--- src/rtl/debounced_input_pio_pkg.sv ---
// Shared constants for the debounced input port: register addresses and edge polarity encodings.
package debounced_input_pio_pkg;

  localparam logic [1:0] ADDR_DATA     = 2'd0;
  localparam logic [1:0] ADDR_MASK     = 2'd1;
  localparam logic [1:0] ADDR_CAPTURE  = 2'd2;
  localparam logic [1:0] ADDR_EDGE_POL = 2'd3;

  localparam logic EDGE_FALLING = 1'b0;
  localparam logic EDGE_RISING  = 1'b1;

endpackage

--- src/rtl/debounced_input_pio_debounce_channel.sv ---
// One input channel: two-flop synchroniser, debounce counter and accepted (stable) level.
// rise/fall pulse on the same edge that stable takes the new level.
module debounce_channel
  import debounced_input_pio_pkg::*;
#(
  parameter int   DEBOUNCE_CYCLES = 50000,
  parameter logic RESET_LEVEL     = 1'b1
) (
  input  logic clk,
  input  logic reset_n,
  input  logic in_pin,
  output logic stable,
  output logic rise,
  output logic fall
);

  localparam int CW = $clog2(DEBOUNCE_CYCLES + 1);
  localparam logic [CW-1:0] CNT_LAST = CW'(DEBOUNCE_CYCLES - 1);

  logic [1:0]    sync;
  logic [CW-1:0] cnt;
  logic          in_sync;
  logic          accept;

  assign in_sync = sync[1];
  assign accept  = (in_sync != stable) && (cnt == CNT_LAST);
  assign rise    = accept & in_sync;
  assign fall    = accept & ~in_sync;

  always_ff @(posedge clk) begin
    if (!reset_n) begin
      sync   <= {2{RESET_LEVEL}};
      stable <= RESET_LEVEL;
      cnt    <= '0;
    end else begin
      sync <= {sync[0], in_pin};
      // any return to the accepted level restarts the count
      if (in_sync == stable) begin
        cnt <= '0;
      end else if (cnt == CNT_LAST) begin
        stable <= in_sync;
        cnt    <= '0;
      end else begin
        cnt <= cnt + CW'(1);
      end
    end
  end

endmodule

--- src/rtl/debounced_input_pio.sv ---
// Debounced, interrupt-capable parallel input port on an Avalon-MM slave.
// DEBOUNCED_INPUT_PIO_IRQ_EN enables the MASK register and irq; otherwise MASK reads 0 and irq is 0.
module debounced_input_pio
  import debounced_input_pio_pkg::*;
#(
  parameter int   WIDTH           = 4,
  parameter int   DEBOUNCE_CYCLES = 50000,
  parameter logic RESET_LEVEL     = 1'b1
) (
  input  logic             clk,
  input  logic             reset_n,
  input  logic [WIDTH-1:0] in_pins,
  input  logic [1:0]       address,
  input  logic             chipselect,
  input  logic             read,
  input  logic             write,
  input  logic [31:0]      writedata,
  output logic [31:0]      readdata,
  output logic             irq
);

  logic [WIDTH-1:0] data;
  logic [WIDTH-1:0] rise;
  logic [WIDTH-1:0] fall;
  logic [WIDTH-1:0] events;
  logic [WIDTH-1:0] capture;
  logic [WIDTH-1:0] edge_pol;
  logic [WIDTH-1:0] mask;
  logic [WIDTH-1:0] clear_mask;
  logic [31:0]      rd_mux;
  logic             bus_write;
  logic             bus_read;
  logic             unused_wdata;

  assign bus_write    = chipselect & write;
  assign bus_read     = chipselect & read;
  assign unused_wdata = ^writedata;

  for (genvar i = 0; i < WIDTH; i++) begin : g_chan
    debounce_channel #(
      .DEBOUNCE_CYCLES(DEBOUNCE_CYCLES),
      .RESET_LEVEL    (RESET_LEVEL)
    ) u_chan (
      .clk    (clk),
      .reset_n(reset_n),
      .in_pin (in_pins[i]),
      .stable (data[i]),
      .rise   (rise[i]),
      .fall   (fall[i])
    );
  end

  always_comb begin
    events = '0;
    for (int i = 0; i < WIDTH; i++) begin
      events[i] = (edge_pol[i] == EDGE_RISING) ? rise[i] : fall[i];
    end
  end

  assign clear_mask = (bus_write && address == ADDR_CAPTURE) ? writedata[WIDTH-1:0] : '0;

  // events are ORed in after the clear so a same-cycle set wins
  always_ff @(posedge clk) begin
    if (!reset_n) begin
      capture  <= '0;
      edge_pol <= '0;
    end else begin
      capture <= (capture & ~clear_mask) | events;
      if (bus_write && address == ADDR_EDGE_POL) edge_pol <= writedata[WIDTH-1:0];
    end
  end

`ifdef DEBOUNCED_INPUT_PIO_IRQ_EN
  always_ff @(posedge clk) begin
    if (!reset_n) begin
      mask <= '0;
    end else if (bus_write && address == ADDR_MASK) begin
      mask <= writedata[WIDTH-1:0];
    end
  end

  assign irq = |(capture & mask);
`else
  assign mask = '0;
  assign irq  = 1'b0;
`endif

  always_comb begin
    rd_mux = '0;
    case (address)
      ADDR_DATA:     rd_mux[WIDTH-1:0] = data;
      ADDR_MASK:     rd_mux[WIDTH-1:0] = mask;
      ADDR_CAPTURE:  rd_mux[WIDTH-1:0] = capture;
      ADDR_EDGE_POL: rd_mux[WIDTH-1:0] = edge_pol;
    endcase
  end

  always_ff @(posedge clk) begin
    if (!reset_n) begin
      readdata <= '0;
    end else if (bus_read) begin
      readdata <= rd_mux;
    end
  end

endmodule
--- config.mk ---
export PLATFORM = ihp-sg13g2
export DESIGN_NAME = debounced_input_pio
export DESIGN_NICKNAME = d
export VERILOG_FILES = /design/src/rtl/debounced_input_pio_pkg.sv /design/src/rtl/debounced_input_pio_debounce_channel.sv /design/src/rtl/debounced_input_pio.sv
export SDC_FILE = /design/constraint.sdc
export NUM_CORES = 1
export LEC_CHECK = 0
export BUFFER_PORTS_ARGS = -buffer_cell sg13g2_buf_2
export CAP_MARGIN = 20
export CORE_ASPECT_RATIO = 2
export CORE_UTILIZATION = 40
export DETAILED_ROUTE_END_ITERATION = 6
export PLACE_DENSITY = 0.58
export SLEW_MARGIN = 20
export SYNTH_ARGS = -nofsm -noshare
export SYNTH_HDL_FRONTEND = slang
export SYNTH_SLANG_ARGS = --single-unit
--- constraint.sdc ---
create_clock -name clk -period 1.4 [get_ports clk]
set_input_delay 0.28 -clock clk [delete_from_list [all_inputs] [get_ports clk]]
set_output_delay 0.28 -clock clk [all_outputs]
set_load 0.005 [all_outputs]
==> metrics.md, run 1 <==
| Metric | Value |
|---|---|
| Site Rows | `53` |
| CP Data Required Time | `1570 ps` |
| Reg power frac | `56.5%` |
| Clk sinks | `88` |
| I/O pin total | `76` |
| Antenna diode count | `0` |
| Pleak | `698 nW` |
| Clock Skew | `3.23 ps` |
| CP max FO | `6` |
| GRT Util Overall | `5.23%` |
| Crit. End Element | `flop` |
| RSZ-0062 raised after global routing | `no` |
| Worst R2R Setup Slack | `150 ps` |
| Number of hold buffers added after cts | `0` |
| Sequential element share of the synthesized area | `51.4%` |
| Post-synth top area share | `51.4%` |
| YS warnings | `1` |
| Int Pwr | `5.15 mW` |
| TNS Setup | `0 ps` |
| Core area | `20400 um2` |
| Layout cell share with drive strength beyond 1 | `8.89%` |
| DR DRC count | `0` |
| Vias | `3231` |
| Final number of hold-violating endpoints | `0` |
| Switching Share | `14.4%` |
| Worst Tran Pin Value | `307 ps` |
| Max Fclk | `800 MHz` |
| Slew Limit Fails | `0` |
| Max-fanout violation count | `1` |
| Initial antenna violation count | `0` |
| Worst setup margin | `150 ps` |
| CTS tree | `done` |
| Simple-gate share of the synthesized area | `24.4%` |
| Failing checks | `fanout limit` |
| Cell accounting for the most synthesized area | `dfrbpq_1` |
| Global route hottest layer | `Metal2` |
| Vias in the first global route | `3231` |
| Final hold slack | `147 ps` |
| Fill cell count | `1216` |
| Pwr dens | `612 nW/um2` |
| Most frequent cells in the layout | `dfrbpq_1, tiehi, nor2_1` |
| Post-Synthesis Cells | `494` |
| Post-cts resize count | `0` |
| Area Overhead vs Synth | `17.3%` |
| Clock buffer depth | `2` |
| Global routing usage on Metal4 | `0%` |
| Status | `complete, but fails checks` |
| Routed wire length per instance | `19.4 um` |
| Post-synthesis mux area share | `0.866%` |
| GRT Metal2 Usage | `14.8%` |
| Crit path top cell by count | `buf_1` |
| Max Cap Viol | `0` |
| Die Area | `32900 um2` |
| Final Wtd Congestion | `0.502` |
| Worst-path cell chain | `nand4_1, buf_1, buf_1, or2_1, or3_1, a21oi_1` |
| Xor/xnor cell area share of the yosys netlist | `9.52%` |
| P_sw | `0.869 mW` |
| Pin count of the biggest net entering global routing | `17` |
| Logic pwr share | `2.0%` |
| Clk Latency, worst-skew pair | `290 ps` |
| Clock Pin Slew Worst Setup and Hold Paths | `30 ps` |
| IO Port Bufs | `18` |
| VDD IR max | `8390 uV` |
| Well Taps | `0` |
| First-pass GRT wire length | `19700 um` |
| Reg2Reg Depth | `6` |
| Pre-CTS setup slack | `85.5 ps` |
| Die Y | `240 um` |
| Global route overflow | `0` |
| Top cells by area, synth | `dfrbpq_1, xnor2_1, nor2_1` |
| Clk pwr share | `41.6%` |
| Post-CTS setup buffers | `0` |
| Slew headroom | `87.8%` |
| Worst hold path type | `input port to flop` |
| CTS Root Buffer Type | `buf_8` |
| CTS Buf Count | `17` |
| DRT Pass-1 Iters | `4` |
| Period utilization | `89.3%` |
| Minimum clock period | `1250 ps` |
| Largest family of logic cells by synthesized area | `simple AND/OR/NAND/NOR gates` |
| Hold path cells | `2` |
| Final ANT Viol Nets | `0` |
| Setup-failing EPs final | `0` |
| CP arrival | `1420 ps` |
| #FFs+latches synth | `88` |
| Count of different cell masters after synthesis | `36` |
| Starting DRC count in detailed routing | `189` |
| Nets@finish | `656` |
| Avg Cell Area, Syn | `17.0 um2` |
| Metal3 GRT Util | `7.08%` |
| Compound-gate portion of the synthesized area | `6.00%` |
| Routed wire length | `12000 um` |
| CP Class | `flop to flop` |
| Via-per-instance ratio | `5.22` |
| Post-Syn Area | `8380 um2` |
| Htree depth | `4` |
| Power Total | `6.02 mW` |
| Worst Setup Start Kind | `flop` |
| Worst path max stage delay | `230 ps` |
| Hpwl dp | `9270 um` |
| Die X | `137 um` |
| CP max stage cell | `dfrbpq_1` |
| Initial Util | `41.1%` |
## final timing paths
path | from | end
worst max-delay path | g_chan[1].u_chan.cnt[0]$_SDFF_PP0_ | g_chan[1].u_chan.cnt[15]$_SDFF_PP0_
worst min-delay path | in_pins[3] | g_chan[3].u_chan.sync[0]$_SDFF_PN1_
worst max register to register | g_chan[1].u_chan.cnt[0]$_SDFF_PP0_ | g_chan[1].u_chan.cnt[15]$_SDFF_PP0_
worst min register to register | g_chan[0].u_chan.sync[0]$_SDFF_PN1_ | g_chan[0].u_chan.sync[1]$_SDFF_PN1_
## Yosys cell counts (all sizes together)
cell    number
xor2        10
a221oi       4
tielo        1
buf         54
a21oi       20
mux2         4
a22oi        1
nand2       24
nor3        12
a21o        12
or3          2
and2         5
nor4        23
and3         1
tiehi        1
or2         10
nor2        72
nor2b        2
or4          1
nand2b      17
xnor2       45
nand3       24
nand3b       7
dfrbpq      88
nand4       17
o21ai       11
and4         3
inv         23
## logic make-up (layout without fill, tap and decap cells)
| family | after synthesis | after routing |
|---|---|---|
| other | 2 | 117 |
| XOR/XNOR | 55 | 55 |
| AND/OR/NAND/NOR | 220 | 220 |
| buffers and inverters | 77 | 87 |
| multiplexers | 4 | 4 |
| AO/OA/AOI/OAI | 48 | 48 |
| flip-flops | 88 | 88 |
## final cells by class
class	instances	area, um2	area share, %
multi-input combinational	327	3420	34.8
clock inverter	8	43.5	0.443
inverter	23	125	1.27
tie	117	849	8.63
clock buffer	17	749	7.62
timing repair buffer	39	336	3.41
sequential	88	4310	43.8
## critical path, delay by kind of cell, from the launching register on
family	cells	cell delay, ps
buffers and inverters	2	290
DFF	1	230
and+or+nand+nor	3	540
AOI/OAI and AO/OA	1	70
## sequential cells by signal, indices dropped and copies added, names as in the netlist
signal,flops
g_chan.u_chan.sync,8
readdata,4
g_chan.u_chan.stable,4
g_chan.u_chan.cnt,64
capture,4
edge_pol,4
## metrics by stage
stage | cell area, um2 | cells | util (%)
final | 9830 | 619 | 48.2
after global placement | 9040 | 594 | 44.3
after detailed placement | 9040 | 594 | 44.3
after floorplan | 9220 | 609 | -
after CTS | 9830 | 619 | 48.2
after global routing | 9830 | 619 | 48.2
## power by group through the flow
stage | logic, mW | registers, mW | clock network [mW]
final | 0.118 | 3.40 | 2.50
after global routing | 0.137 | 3.40 | 2.66
after CTS | 0.113 | 3.40 | 2.57
after detailed placement | 0.113 | 3.43 | 0
after global placement | 0.111 | 3.43 | 0
after floorplan | 0.103 | 3.43 | 0
## layer usage
metal   share of wire [%]  wire length [um]
Metal4                2.2               260
Metal3                 37              4450
Metal2                 61              7260
Metal5              0.025                 3
Note: power is estimated with default switching activity, not from simulation.
==> inputs of run 2 (changes only) <==
--- a/config.mk
+++ b/config.mk
@@ -14,4 +14,5 @@
 export SLEW_MARGIN = 20
 export SYNTH_ARGS = -nofsm -noshare
 export SYNTH_HDL_FRONTEND = slang
+export SYNTH_HIERARCHICAL = 1
 export SYNTH_SLANG_ARGS = --single-unit
==> run 2 against run 1 <==
  * The run still ends with fanout limit unresolved
  * Largest power group unchanged
  * Sequential power barely moved
  * Clock-buffer cell count did not move
  * Clock skew rose by 0.52 ps
  * Synthesized cell count rose by 1.2%
  * Flip-flop and latch count did not move
  * Final area rose by 1.4%
  * Die area fell by 0.28%
  * Wire length rose by 6.7%
  * Critical path type unchanged
  * Non-clock buffer count rose by 9
  * Register-to-register slack got worse by 30 ps
  * Final cell count rose by 3.6%
  * Global-route usage rose by 0.42 points
==> metrics.md, run 2 <==
| Metric | Value |
|---|---|
| Status | `complete, but fails checks` |
| Failing checks | `fanout limit` |
| Routed wire length per instance | `19.9 um (+3.1%)` |
| IO Port Bufs | `18 (unchanged)` |
| Int Pwr | `5.16 mW (about the same)` |
| CP max FO | `8 (+2)` |
| Setup-failing EPs final | `0 (unchanged)` |
| Post-cts resize count | `0 (unchanged)` |
| Die Area | `32800 um2 (-0.28%)` |
| Routed wire length | `12800 um (+6.7%)` |
| Reg power frac | `56.5% (about the same)` |
| GRT Util Overall | `5.65% (+0.42 points)` |
| Initial Util | `41.0% (-0.14 points)` |
| Well Taps | `0 (unchanged)` |
| I/O pin total | `76 (unchanged)` |
| Pwr dens | `604 nW/um2 (-1.5%)` |
| Htree depth | `4 (unchanged)` |
| CP Class | `flop to flop` |
| Vias | `3429 (+6.1%)` |
| Antenna diode count | `0 (unchanged)` |
| Final core utilization | `48.9% (+0.69 points)` |
| Design Area, Final | `9970 um2 (+1.4%)` |
| Max Cap Viol | `0 (unchanged)` |
| Count of different cell masters after synthesis | `28 (-22%)` |
| Worst Tran Pin Value | `215 ps (-92.4 ps)` |
| Via-per-instance ratio | `5.35 (+2.5%)` |
| Main synth FF type | `dfrbpq_1` |
| Slew headroom | `91.4% (+3.7 points)` |
| Max-fanout violation count | `1 (unchanged)` |
| Final Wtd Congestion | `0.505 (+0.58%)` |
| First-pass GRT wire length | `21100 um (+7.0%)` |
| CP Data Required Time | `1580 ps (about the same)` |
| Most frequent cells after synthesis | `dfrbpq_1, nor2_1, xnor2_1, buf_1, nand4_1` |
| Placed inst area | `9180 um2 (+1.6%)` |
| Top cells by area, synth | `dfrbpq_1, xnor2_1, nor2_1` |
| CP max stage cell | `dfrbpq_1` |
| CTS Buf Count | `17 (unchanged)` |
| Worst Setup Start Kind | `flop` |
| Clock buffer depth | `2 (unchanged)` |
| Worst R2R Setup Slack | `120 ps (-30 ps)` |
| Pin count of the biggest net entering global routing | `17 (unchanged)` |
| #FFs+latches synth | `88 (unchanged)` |
| Post-Synthesis Cells | `500 (+1.2%)` |
| DRT Pass-1 Iters | `4 (unchanged)` |
| Crit. End Element | `flop` |
| Vias in the first global route | `3469 (+7.4%)` |
| Final ANT Viol Nets | `0 (unchanged)` |
| Avg Cell Area, Syn | `16.7 um2 (-1.5%)` |
| Clock Skew | `3.75 ps (+0.521 ps)` |
| Slew Limit Fails | `0 (unchanged)` |
| Clk Latency, worst-skew pair | `300 ps (about the same)` |
| TNS Setup | `0 ps (unchanged)` |
| Most frequent cells in the layout | `dfrbpq_1, tiehi, nor2_1` |
| Worst path max stage delay | `210 ps (-20 ps)` |
| Max Fclk | `782 MHz (-2.2%)` |
| Switching Share | `14.3% (-0.10 points)` |
| Logic pwr share | `2.0% (about the same)` |
| Top Registers | `g_chan.u_chan/cnt (64), g_chan.u_chan/sync (8)` |
| Site Rows | `53 (unchanged)` |
| CP arrival | `1450 ps (+30 ps)` |
| RSZ-0062 raised after global routing | `no` |
| Sequential element share of the synthesized area | `51.6% (+0.18 points)` |
| VDD IR max | `9200 uV (+9.7%)` |
| Crit path top cell by count | `buf_1` |
| Pleak | `686 nW (-1.7%)` |
| Worst-path cell chain | `nand4_1, buf_1, buf_1, nor4_1, xnor2_1, nor2_1` |
| Clk pwr share | `41.5% (about the same)` |
| Final hold slack | `142 ps (-5.35 ps)` |
| Hpwl dp | `9750 um (+5.2%)` |
| Starting DRC count in detailed routing | `164 (-13%)` |
| CTS Root Buffer Type | `buf_8` |
| P_sw | `0.862 mW (-0.76%)` |
| Minimum clock period | `1280 ps (+28.1 ps)` |
| Final number of hold-violating endpoints | `0 (unchanged)` |
| Clk sinks | `88 (unchanged)` |
| Global route overflow | `0 (unchanged)` |
| Number of hold buffers added after cts | `0 (unchanged)` |
| Largest register by flop count | `g_chan.u_chan/cnt` |
| Nets@finish | `678 (+3.4%)` |
| Worst hold path type | `input port to flop` |
| Post-Syn Area | `8350 um2 (-0.35%)` |
| Clock Pin Slew Worst Setup and Hold Paths | `30 ps (about the same)` |
| Post-CTS setup buffers | `0 (unchanged)` |
| DR DRC count | `0 (unchanged)` |
| Die Y | `239 um (-0.15%)` |
| Layout cell share with drive strength beyond 1 | `7.18% (-1.7 points)` |
| Post-synth top area share | `51.6% (+0.18 points)` |
| Initial antenna violation count | `0 (unchanged)` |
| Period utilization | `91.3% (+2.0 points)` |
| Cell accounting for the most synthesized area | `dfrbpq_1` |
| Die X | `137 um (-0.13%)` |
| CTS tree | `done` |
| Core area | `20400 um2 (unchanged)` |
| YS warnings | `7 (+6)` |
| Largest register FFs | `64 (unchanged)` |
| Area Overhead vs Synth | `19.4%` |
==> run 2: power groups by stage <==
stage               registers [mW]  logic, mW  clock network (mW)
detailed placement            3.43      0.116                   0
floorplan                     3.43     0.0936                   0
global placement              3.43      0.116                   0
finish                        3.40      0.123                2.50
CTS                           3.40      0.117                2.56
global route                  3.40      0.142                2.66
==> run 2: kinds of logic after synthesis <==
kind of cell | synth area share [%]
DFF | 51.6
AOI/OAI and AO/OA | 3.82
xor gates and xnor gates | 11.1
and+or+nand+nor | 25.0
buffers and inverters | 6.06
muxes | 1.82
other | 0.521
==> run 2: critical path, delay by kind of cell (launching register included) <==
kind                      cells  cell delay (ps)
xor gates and xnor gates      1              130
buffers and inverters         2              360
and+or+nand+nor               3              440
DFF                           1              210
==> run 2: final cells by class <==
| type | instances | area [um2] |
|---|---|---|
| Sequential cell | 88 | 4310 |
| Timing Repair Buffer | 48 | 386 |
| Clock inverter | 8 | 43.5 |
| Clock buffer | 17 | 749 |
| Fill cell | 1218 | 10400 |
| Multi-Input combinational cell | 337 | 3490 |
| Tie cell | 117 | 849 |
| Inverter | 26 | 142 |
==> run 2: path summary, 6_finish.rpt <==
kind / endpoint / cells after the start / startpoint
setup / recovery: g_chan[0].u_chan/cnt[13]$_SDFF_PP0_ / 6 / g_chan[0].u_chan/cnt[1]$_SDFF_PP0_
hold / removal: g_chan[2].u_chan/sync[0]$_SDFF_PN1_ / 2 / in_pins[2]
setup reg to reg: g_chan[0].u_chan/cnt[13]$_SDFF_PP0_ / 6 / g_chan[0].u_chan/cnt[1]$_SDFF_PP0_
hold reg to reg: g_chan[0].u_chan/sync[1]$_SDFF_PN1_ / 1 / g_chan[0].u_chan/sync[0]$_SDFF_PN1_
==> run 2: stage by stage <==
stage	total power [mW]	setup slack, ps	instances
global route	6.20	7.10	641
global placement	3.55	132	616
detailed placement	3.55	125	616
floorplan	3.52	204	611
CTS	6.08	112	641
finish	6.02	122	641
==> run 2: metal layers <==
layer	global-route usage [%]	routed length [um]	up-vias	share of wire, %
Metal5	0	0	-	0
Metal4	0	228	0	1.8
Metal3	7.50	4900	62	38
Metal2	16.2	7650	1467	60
Metal1	-	-	1900	-
